### src/rtl/mem_line_arbiter.sv
// Two-requester round-robin arbiter that serialises cache-line reads/writes
// into single-word accesses on a 1-cycle-latency word memory.
module mem_line_arbiter #(
   parameter int unsigned ADDR_LEN      = 11,
   parameter int unsigned LINE_ADDR_LEN = 3
) (
   input  logic                                  clk,
   input  logic                                  rst,
   input  logic                                  req0,
   input  logic                                  req1,
   input  logic                                  we0,
   input  logic                                  we1,
   input  logic [ADDR_LEN-LINE_ADDR_LEN-1:0]     line_addr0,
   input  logic [ADDR_LEN-LINE_ADDR_LEN-1:0]     line_addr1,
   input  logic [32*(1<<LINE_ADDR_LEN)-1:0]      wr_line0,
   input  logic [32*(1<<LINE_ADDR_LEN)-1:0]      wr_line1,
   output logic                                  done0,
   output logic                                  done1,
   output logic [32*(1<<LINE_ADDR_LEN)-1:0]      rd_line,
   output logic                                  busy,
   output logic [ADDR_LEN-1:0]                   mem_addr,
   output logic                                  mem_wr_req,
   output logic [31:0]                           mem_wr_data,
   input  logic [31:0]                           mem_rd_data
);

   localparam int unsigned LW = LINE_ADDR_LEN;
   localparam int unsigned LA = ADDR_LEN - LINE_ADDR_LEN;
   localparam int unsigned N  = 1 << LINE_ADDR_LEN;
   localparam int unsigned CW = LINE_ADDR_LEN + 1;

   typedef enum logic [1:0] {IDLE, READ, WRITE, DONE} state_t;

   state_t          state;
   logic [CW-1:0]   cnt;
   logic            last_grant;
   logic            gid;
   logic [LA-1:0]   line_q;
   logic [31:0]     wr_word [N];

   logic            gnt1;
   logic            sel_we;
   logic [LA-1:0]   sel_line;
   logic [32*N-1:0] sel_wr;
   logic [LW-1:0]   nxt;
   logic [LW-1:0]   cap;

   // Requester selection: on a tie the one not granted last time wins.
   always_comb begin
      gnt1     = req1 & (~req0 | ~last_grant);
      sel_we   = gnt1 ? we1 : we0;
      sel_line = gnt1 ? line_addr1 : line_addr0;
      sel_wr   = gnt1 ? wr_line1 : wr_line0;
      nxt      = cnt[LW-1:0] + LW'(1);
      cap      = cnt[LW-1:0] - LW'(1);
   end

   // Memory-side outputs are loaded one edge ahead so they line up with cnt.
   always_ff @(posedge clk or posedge rst) begin
      if (rst) begin
         state       <= IDLE;
         cnt         <= '0;
         last_grant  <= 1'b1;
         gid         <= 1'b0;
         line_q      <= '0;
         done0       <= 1'b0;
         done1       <= 1'b0;
         busy        <= 1'b0;
         mem_addr    <= '0;
         mem_wr_req  <= 1'b0;
         mem_wr_data <= '0;
         rd_line     <= '0;
         for (int k = 0; k < N; k++) wr_word[k] <= '0;
      end else begin
         case (state)
            IDLE: begin
               if (req0 || req1) begin
                  gid        <= gnt1;
                  last_grant <= gnt1;
                  line_q     <= sel_line;
                  cnt        <= '0;
                  busy       <= 1'b1;
                  mem_addr   <= {sel_line, {LW{1'b0}}};
                  for (int k = 0; k < N; k++) wr_word[k] <= sel_wr[32*k +: 32];
                  if (sel_we) begin
                     state       <= WRITE;
                     mem_wr_req  <= 1'b1;
                     mem_wr_data <= sel_wr[31:0];
                  end else begin
                     state <= READ;
                  end
               end
            end
            READ: begin
               if (cnt != '0) begin
                  for (int k = 0; k < N; k++)
                     if (cap == LW'(k)) rd_line[32*k +: 32] <= mem_rd_data;
               end
               if (cnt == CW'(N)) begin
                  state    <= DONE;
                  done0    <= ~gid;
                  done1    <= gid;
                  mem_addr <= '0;
               end else begin
                  cnt      <= cnt + CW'(1);
                  mem_addr <= (cnt == CW'(N - 1)) ? '0 : {line_q, nxt};
               end
            end
            WRITE: begin
               if (cnt == CW'(N - 1)) begin
                  state       <= DONE;
                  done0       <= ~gid;
                  done1       <= gid;
                  mem_wr_req  <= 1'b0;
                  mem_addr    <= '0;
                  mem_wr_data <= '0;
               end else begin
                  cnt         <= cnt + CW'(1);
                  mem_addr    <= {line_q, nxt};
                  mem_wr_data <= wr_word[nxt];
               end
            end
            DONE: begin
               state <= IDLE;
               done0 <= 1'b0;
               done1 <= 1'b0;
               busy  <= 1'b0;
            end
            default: state <= IDLE;
         endcase
      end
   end

endmodule

### config.mk
export PLATFORM = asap7
export DESIGN_NAME = mem_line_arbiter
export DESIGN_NICKNAME = d
export VERILOG_FILES = /design/src/rtl/mem_line_arbiter.sv
export SDC_FILE = /design/constraint.sdc
export NUM_CORES = 1
export LEC_CHECK = 0
export BUFFER_PORTS_ARGS = -buffer_cell BUFx2_ASAP7_75t_R
export CELL_PAD_IN_SITES_DETAIL_PLACEMENT = 1
export CELL_PAD_IN_SITES_GLOBAL_PLACEMENT = 2
export CORE_MARGIN = 1
export CORE_UTILIZATION = 38
export CORNER = BC
export CTS_CLUSTER_DIAMETER = 50
export DETAILED_ROUTE_END_ITERATION = 8
export PLACE_DENSITY_LB_ADDON = 0.05
export SLEW_MARGIN = 20
export SYNTH_ARGS = -nofsm -noshare
export SYNTH_HDL_FRONTEND = slang
export SYNTH_SLANG_ARGS = --single-unit
### constraint.sdc
# times in ps, capacitances in fF
create_clock -name clk -period 3680 [get_ports clk]
set_clock_uncertainty 20 [all_clocks]
set_input_delay 552 -clock clk [delete_from_list [all_inputs] [get_ports clk]]
set_output_delay 552 -clock clk [all_outputs]
set_load 2 [all_outputs]
==> flow_summary.yaml, run 1 <==
outcome:
  status: "finished clean"
timing:
  grt_setup_unrepaired: "false"
  relSlewSlack_pct: 18.9
  fin_ws_ps: 2700
  fmax_mhz: 1020
  drv_slew: 0
  finalCritPeriodShare_pct: 26.6
  period_minus_slack_ps: 980
  whs_ps: 19.0
  hold_viol: 0
  tightestPinTransition_ps: 259
  setup_viol_count_final: 0
  setup-tns-final_ps: 0
clock_network:
  cts_hold_buf: 0
  clk_pin_slew_worst_paths_ps: 13
  clk_latency_ps: 76
  cts_tree: "done"
  cts_setup_buffers: 0
  post_cts_resized: 0
  cts.sinks: 575
  h-tree-depth: 2
  ctsLongestPathBuffers: 3
  cts_root_buffer: "BUFx8"
  cts_inserted_buffers: 34
cells_and_area:
  n_fill_cell: 8322
  layout.cells.non_filler: 4990
  area_growth_pct: 22.1
  layout.nets: 5211
  final_area_um2: 557
  drive_above_1_share_pct: 37.7
  diodes: 0
worst_setup_path:
  crit_path_end_kind: "flip-flop"
  crit_slowest_cell: "NAND2x2"
  crit_path_max_fanout: 55
  critPathMaxStageDelay_ps: 119
  cp_cell_sequence: "BUFx2 -> OR2x2 -> NAND2x2 -> BUFx6f -> BUFx3 -> OA21x2"
  critPathKind: "input port to flip-flop"
  worstPathArrival_ps: 1015
  required_ps: 3715
  startpoint_type: "input port"
placement:
  place_area_um2: 539
  gp_congestion: 0.579
  place_inst: 4916
  hpwl_mm: 10.6
  pre_cts_slack_ps: 2622
  numPortBuffers: 868
route:
  drtIter0Drc: 1010
  via_per_inst: 7.11
  drc_errors: 0
  routedWlPerCell_um: 2.87
  finalWirelength_mm: 14.3
  ant_nets: 0
  first_pass_iters: 6
  vias: 35464
global_routing:
  grt_pass1_vias: 32097
  grt_overflow: 0
  grt_pass1_wl_mm: 20.4
  grt_usage_pct: 12.4
  grt_max_degree: 139
floorplan:
  die_area_mm2: 0.00134
  die_h_um: 36.6
  fp.dieW_um: 36.6
  rows: 128
  io_pins: 869
  coreArea_mm2: 0.00120
  initial_utilization_pct: 38.1
job:
  cap_violations: 0
logic_synthesis:
  synth_largest_area_cell: "DFFASRHQNx1"
  syn_inst: 3380
  synthArstFlopShare_pct: 100
  yosys.area.top_type_share_pct: 47.8
  synth.area.top_cells: "DFFASRHQNx1 (48%), NAND2x1 (11%), OA211x2 (9.3%), OA21x2 (8.3%), INVx1 (6.5%)"
  synthTopCellsByCount: "INVx1 (673), NAND2x1 (585), DFFASRHQNx1 (575)"
  synth_area_um2: 456
  avgSynthCellArea_um2: 0.135
  yosysSeqAreaShare_pct: 47.8
  yosysUniqueCellTypes: 25
  synth_ff_type: "DFFASRHQNx1"
  yosysWarnings: 1
  synth-seq-cells: 575
  synth_most_common_cell: "INVx1"
pwr:
  p_leak_nw: 273
  powerDensity_mw_per_mm2: 2220
  ir_drop_mv: 0.642
worst_hold_path:
  hold_class: "flip-flop to flip-flop"
## stage by stage
stage	total power, mW	util (%)
final	1.23	46.6
after global routing	1.28	46.6
after detailed placement	1.05	45.0
after floorplan	0.915	-
after CTS	1.24	46.2
after global placement	1.05	45.0
## where the power goes
group          internal [mW]  total (mW)  switching, mW
Combinational          0.301       0.598          0.296
Clock                  0.101       0.189         0.0880
Sequential             0.368       0.448         0.0792
Total                  0.770        1.23          0.464
## state kept, by name (all words and copies together) (netlist names)
register     flops
rd_line        256
wr_word        256
mem_addr        11
state            2
mem_wr_data     32
done0            1
mem_wr_req       1
gid              1
cnt              4
line_q           8
last_grant       1
done1            1
busy             1
## routing by layer
metal  part of all wire, %  track usage, %  routed length [um]  vias to the layer above
M3                      46            23.8                6540                     2161
M5                     5.5            4.01                 786                        8
M2                      37            28.0                5350                    19893
M7                       0               0                   0                        -
M1                       -               -                   -                    12849
M4                      12            5.61                1660                      549
M6                   0.028               0                   4                        4
## cells by family (layout without fill, tap and decap cells)
logic type,after synthesis,after routing,share of synthesized area (%)
AO/OA/AOI/OAI,1196,1196,28.5
XOR/XNOR,4,4,0.141
buffers and inverters,929,1644,10.6
flip-flops,575,575,47.8
other,1,575,0.00959
AND/OR/NAND/NOR,675,675,13.0
## worst paths after layout
| path | startpoint | cells after the start | endpoint | slack [ps] |
|---|---|---|---|---|
| worst max register to register | state[1] | 6 | line_q[4] | 3184 |
| worst min-delay path | busy | 1 | busy | 19 |
| max in group asynchronous | rst | 6 | rd_line[34] | 2893 |
| worst min register to register | busy | 1 | busy | 19 |
| worst max-delay path | req1 | 6 | line_q[3] | 2700 |
| min in group asynchronous | rst | 2 | rd_line[180] | 471 |
## final cells by class
cell class	instances	area [um^2]	share of cell area (%)
sequential	575	218	39.1
tie	575	25.2	4.52
inverter	673	29.5	5.29
timing repair buffer	911	70.7	12.7
clock inverter	9	1.05	0.188
clock buffer	51	13.1	2.36
tap	321	9.36	1.68
multi-input combinational	1875	190	34.1
## layout by cell type, fill, tap and decap left out, drive strengths merged, types with 5 or more instances in the layout
cell type / synthesis / layout
BUF: 256 / 962
INV: 673 / 681
NAND2: 585 / 585
DFFASRHQN: 575 / 575
TIEHI: 1 / 575
OA21: 369 / 369
OA211: 363 / 363
AOI21: 227 / 227
AO21: 183 / 183
AO221: 40 / 40
AND2: 38 / 38
NOR2: 36 / 36
OR3: 8 / 8
OAI21: 6 / 6
OR2: 5 / 5
## critical path: cells and delay by family
family | cells | cell delay, ps
AND/OR/NAND/NOR | 2 | 197
buffers and inverters | 3 | 135
AO/OA/AOI/OAI | 1 | 34
Note: power is estimated with default switching activity, not from simulation.
==> run 2: changes to the inputs <==
- CORE_UTILIZATION: 38 -> 32
- clock period: 3680 -> 793 ps (I/O delays scaled with it)
==> run 2 against run 1 <==
Combinational power rose to 4.7 times the previous value. First-iteration DRC count fell by 28%. Critical path depth unchanged. Via count barely moved. Clock power grew to 4.8 times the previous value. Critical endpoint is now mem_wr_data[27].
==> flow_summary.yaml, run 2 (synthesis results as in run 1) <==
global_routing:
  grt_max_degree: 114
  grtUsagem4_pct: 4.88
  top_usage_layer: "M2"
  grt_overflow: 0
  grt_pass1_wl_mm: 21.9
  grt_pass1_vias: 32277
  grt_usage_pct: 11.5
  grtUsagem3_pct: 22.2
  grtUsagem2_pct: 26.1
worst_hold_path:
  whs_path_depth: 1
  hold_class: "flip-flop to flip-flop"
pwr:
  finalPower_mw: 5.78
  p_sw_mw: 2.19
  p_leak_nw: 273
  powerDensity_mw_per_mm2: 10400
  switching_share_pct: 37.9
  p_int_mw: 3.59
  ir_drop_mv: 3.00
  seqPwrFrac_pct: 36.1
  p_clk_share_pct: 15.6
  power_frac_comb_pct: 48.4
floorplan:
  initial_utilization_pct: 32.2
  io_pins: 869
  fp.dieW_um: 39.8
  die_h_um: 39.8
  coreArea_mm2: 0.00141
  rows: 139
  die_area_mm2: 0.00158
worst_setup_path:
  critPathMaxStageDelay_ps: 96
  crit_path_max_fanout: 44
  cp_cell_sequence: "BUFx2 -> OAI21x1 -> AOI211x1 -> BUFx3 -> NOR2x1 -> AO221x1"
  cpLargestDelayFamily: "compound AO/OA/AOI/OAI gates"
  startpoint_type: "input port"
  required_ps: 828
  worst-path-buf-inv: 2
  r2r_cells: 6
  r2r_slack_ps: 333
  crit_slowest_cell: "NOR2x1"
  worstPathArrival_ps: 502
  crit_path_end_kind: "flip-flop"
  critPathKind: "input port to flip-flop"
  cp_num_cells: 6
clock_network:
  cts_tree: "done"
  clk_pin_slew_worst_paths_ps: 12
  cts_hold_buf: 0
  cts_setup_buffers: 0
  clk_latency_ps: 75
  cts_inserted_buffers: 35
  cts_root_buffer: "BUFx8"
  post_cts_resized: 0
  h-tree-depth: 2
  ctsLongestPathBuffers: 3
  cts.sinks: 575
cells_and_area:
  layout.nets: 5214
  drive_above_1_share_pct: 37.7
  layout_commonest_cell: "BUFx2"
  largestRegisters: "rd_line: 256 flops, wr_word: 256 flops, mem_wr_data: 32 flops"
  final_cell_mix: "BUFx2 (873), INVx1 (671), NAND2x1 (584)"
  area_growth_pct: 22.2
  layout.cells.non_filler: 5021
  diodes: 0
  n_fill_cell: 9062
placement:
  gp_congestion: 0.572
  pre_cts_slack_ps: 279
  place_inst: 4951
  numPortBuffers: 868
  hpwl_mm: 11.7
route:
  routedWlPerCell_um: 3.12
  vias: 35466
  first_pass_iters: 4
  finalWirelength_mm: 15.7
  via_per_inst: 7.06
  drtIter0Drc: 731
  ant_nets: 0
  drc_errors: 0
timing:
  fin_ws_ps: 326
  grt_setup_unrepaired: "false"
  finalCritPeriodShare_pct: 58.8
  setup_viol_count_final: 0
  fmax_mhz: 2140
  period_minus_slack_ps: 467
  hold_viol: 0
  drv_slew: 0
  tightestPinTransition_ps: 237
  relSlewSlack_pct: 25.9
  setup-tns-final_ps: 0
job:
  cap_violations: 0
outcome:
  status: "finished clean"
run 2: final cells by class:
class | instances | area (um^2) | share of cell area, %
clock inverter | 11 | 1.20 | 0.214
tie | 575 | 25.2 | 4.51
multi-input combinational | 1875 | 190 | 34.1
timing repair buffer | 913 | 70.0 | 12.5
clock buffer | 51 | 13.4 | 2.40
sequential | 575 | 218 | 39.1
inverter | 673 | 29.6 | 5.31
tap | 348 | 10.1 | 1.82
run 2: stage by stage:
step                      instance area (um^2)  hold WS (ps)  utilization (%)
after floorplan                            481          17.2                -
after global placement                     540          19.0             38.2
after detailed placement                   540          19.3             38.2
after CTS                                  555          19.6             39.2
after global routing                       557          20.1             39.4
final                                      557          19.2             39.4
run 2: worst register-to-register path, stage by stage, from the launching register on:
cell         delay [ps]
DFFASRHQNx1          69
AND2x2               70
INVx1                54
AOI211x1             11
BUFx3                36
NOR2x1              122
AO221x1              61
run 2: layer usage:
layer	routed length (um)	share of wire, %
M2	6070	39
M3	7120	45
M4	1620	10
M5	851	5.4
M6	6	0.038
M7	0	0
run 2: worst paths after layout:
check / start / endpoint
max: req1 / mem_wr_data[27]
min: wr_word[209] / wr_word[209]
max reg2reg: state[1] / mem_wr_data[27]
min reg2reg: wr_word[209] / wr_word[209]
max in group asynchronous: rst / mem_addr[6]
min in group asynchronous: rst / rd_line[150]
run 2: power groups by stage:
stage / logic [mW] / clock network, mW / registers (mW)
2_1_floorplan: 2.15 / 0 / 2.06
3_3_place_gp: 2.78 / 0 / 2.11
3_5_place_dp: 2.79 / 0 / 2.11
4_1_cts: 2.80 / 0.912 / 2.09
5_1_grt: 2.94 / 0.942 / 2.11
6_report: 2.79 / 0.899 / 2.08
==> run 3: changes to the inputs <==
- CORE_UTILIZATION: 32 -> 35
- clock period: 793 -> 455 ps (I/O delays scaled with it)
==> run 3 against run 2 <==
Count of clock-buffer cells in the layout is 2 lower. First-iteration DRC count rose by 21%. Worst hold slack worse by 14 ps. Die area decreased by 8.1%. Worst setup slack lost 260 ps. Critical path type is now flip-flop to flip-flop. Largest cell class unchanged. Highest routed layer is now M7.
==> flow_summary.yaml, run 3 (synthesis results as in run 1) <==
route:
  vias: 37809
  drc_errors: 0
  first_pass_iters: 5
  via_per_inst: 6.82
  routedWlPerCell_um: 2.72
  drtIter0Drc: 885
  ant_nets: 0
  finalWirelength_mm: 15.1
clock_network:
  cts.sinks: 575
  post_cts_resized: 0
  cts_root_buffer: "BUFx8"
  clk_pin_slew_worst_paths_ps: 21
  clk_latency_ps: 77
  ctsLongestPathBuffers: 3
  cts_tree: "done"
  h-tree-depth: 2
  cts_inserted_buffers: 34
pwr:
  p_sw_mw: 3.86
  p_clk_share_pct: 15.3
  power_frac_comb_pct: 49.3
  p_int_mw: 6.37
  powerDensity_mw_per_mm2: 17200
  switching_share_pct: 37.8
  p_leak_nw: 300
  seqPwrFrac_pct: 35.4
  ir_drop_mv: 5.14
outcome:
  status: "finished clean"
cells_and_area:
  drive_above_1_share_pct: 44.1
  layout.nets: 5748
  largestRegisters: "rd_line: 256 flops, wr_word: 256 flops, mem_wr_data: 32 flops"
  area_growth_pct: 30.7
  final_util_pct: 46.0
  diodes: 0
  final_cell_mix: "BUFx2 (1,386), INVx1 (671), NAND2x1 (584)"
  layout_commonest_cell: "BUFx2"
global_routing:
  grt_usage_pct: 12.2
  grt_overflow: 0
  grt_max_degree: 130
  grt_pass1_wl_mm: 21.7
  grt_pass1_vias: 35390
floorplan:
  initial_utilization_pct: 35.2
  die_h_um: 38.1
  rows: 133
  die_area_mm2: 0.00145
  fp.dieW_um: 38.1
  coreArea_mm2: 0.00130
  io_pins: 869
worst_setup_path:
  r2r_slack_ps: 63
  worstPathArrival_ps: 429
  worstReg2RegStart: "state[1]"
  worst-path-buf-inv: 2
  crit_slowest_cell: "DFFASRHQNx1"
  critPathKind: "flip-flop to flip-flop"
  required_ps: 492
  r2r_cells: 6
  crit_path_max_fanout: 69
  cp_cell_sequence: "AND2x2 -> AND2x4 -> BUFx6f -> OA211x2 -> BUFx2 -> AOI21x1"
  startpoint_type: "flip-flop"
  cpLargestDelayFamily: "simple AND/OR/NAND/NOR gates"
  r2r_end: "wr_word[40]"
  critPathMaxStageDelay_ps: 70
  startpoint: "state[1]"
  crit_path_end_kind: "flip-flop"
worst_hold_path:
  min_from: "mem_rd_data[7]"
  hold_class: "input port to flip-flop"
  whs_path_depth: 3
  hold-path-endpoint: "rd_line[135]"
timing:
  setup_viol_count_final: 0
  drv_slew: 0
  finalCritPeriodShare_pct: 86.2
  relSlewSlack_pct: 17.3
  hold_viol: 0
  fmax_mhz: 2550
  period_minus_slack_ps: 392
  setup-tns-final_ps: 0
  tightestPinTransition_ps: 265
  grt_setup_unrepaired: "false"
job:
  cap_violations: 0
placement:
  numPortBuffers: 868
  gp_congestion: 0.594
  hpwl_mm: 11.1
## run 3: changes by cell type in the layout (fill, tap and decap cells not counted), moves of 2 or more
| cell | delta |
|---|---|
| BUFx3 | +15 |
| BUFx16f | -9 |
| BUFx12 | +3 |
| INVx8 | +2 |
| BUFx2 | +513 |
| BUFx6f | +10 |
## run 3: worst max path at each step
stage,end,depth (start not counted)
2_1_floorplan,last_grant,1
3_3_place_gp,wr_word[239],6
3_5_place_dp,wr_word[239],6
4_1_cts,wr_word[150],6
5_1_grt,wr_word[40],6
6_report,wr_word[40],6
## run 3: per-stage QoR
| step | hold WS [ps] | instance area, um^2 | cells | total power, mW | setup WS, ps |
|---|---|---|---|---|---|
| after floorplan | 17.2 | 481 | 3954 | 7.32 | 59.9 |
| after global placement | 19.2 | 543 | 4962 | 8.47 | 96.6 |
| after detailed placement | 19.4 | 543 | 4962 | 8.51 | 100 |
| after CTS | 0.0972 | 595 | 5537 | 10.3 | 96.2 |
| after global routing | 0.277 | 596 | 5540 | 10.6 | 57.5 |
| final | 5.20 | 596 | 5540 | 10.2 | 62.9 |
## run 3: power by group through the flow
stage | clock network, mW | registers, mW | logic [mW]
detailed placement | 0 | 3.67 | 4.84
floorplan | 0 | 3.57 | 3.75
global route | 1.63 | 3.67 | 5.30
finish | 1.56 | 3.62 | 5.05
global placement | 0 | 3.66 | 4.81
CTS | 1.58 | 3.63 | 5.05
## run 3: worst reg2reg max path: cells and delay by family, from the launching register on
family,cells,stage delay (ps)
compound gates,2,99
flops,1,70
buf+inv,2,84
simple gates,2,101
## run 3: what timing repair did
action	4_1_cts	5_1_grt
setup buffers	0	0
endpoints found under the setup margin	0	0
hold buffers	514	1
endpoints found under the hold margin	550	1
## run 3: cell type report
type | count | area, um^2
tie | 575 | 25.2
inverter | 673 | 29.6
clock inverter | 12 | 1.68
clock buffer | 49 | 13.0
fill | 9143 | 699
sequential | 575 | 218
multi-input combinational | 1875 | 190
tap | 333 | 9.71
timing repair buffer | 1448 | 109
## run 3: metal layers
layer / track usage [%] / vias to the layer above / wire length [um]
M1: - / 13924 / -
M2: 27.9 / 21240 / 5770
M3: 24.2 / 2082 / 7050
M4: 4.19 / 553 / 1450
M5: 3.80 / 8 / 811
M6: 0 / 2 / 0
M7: 0 / - / 2
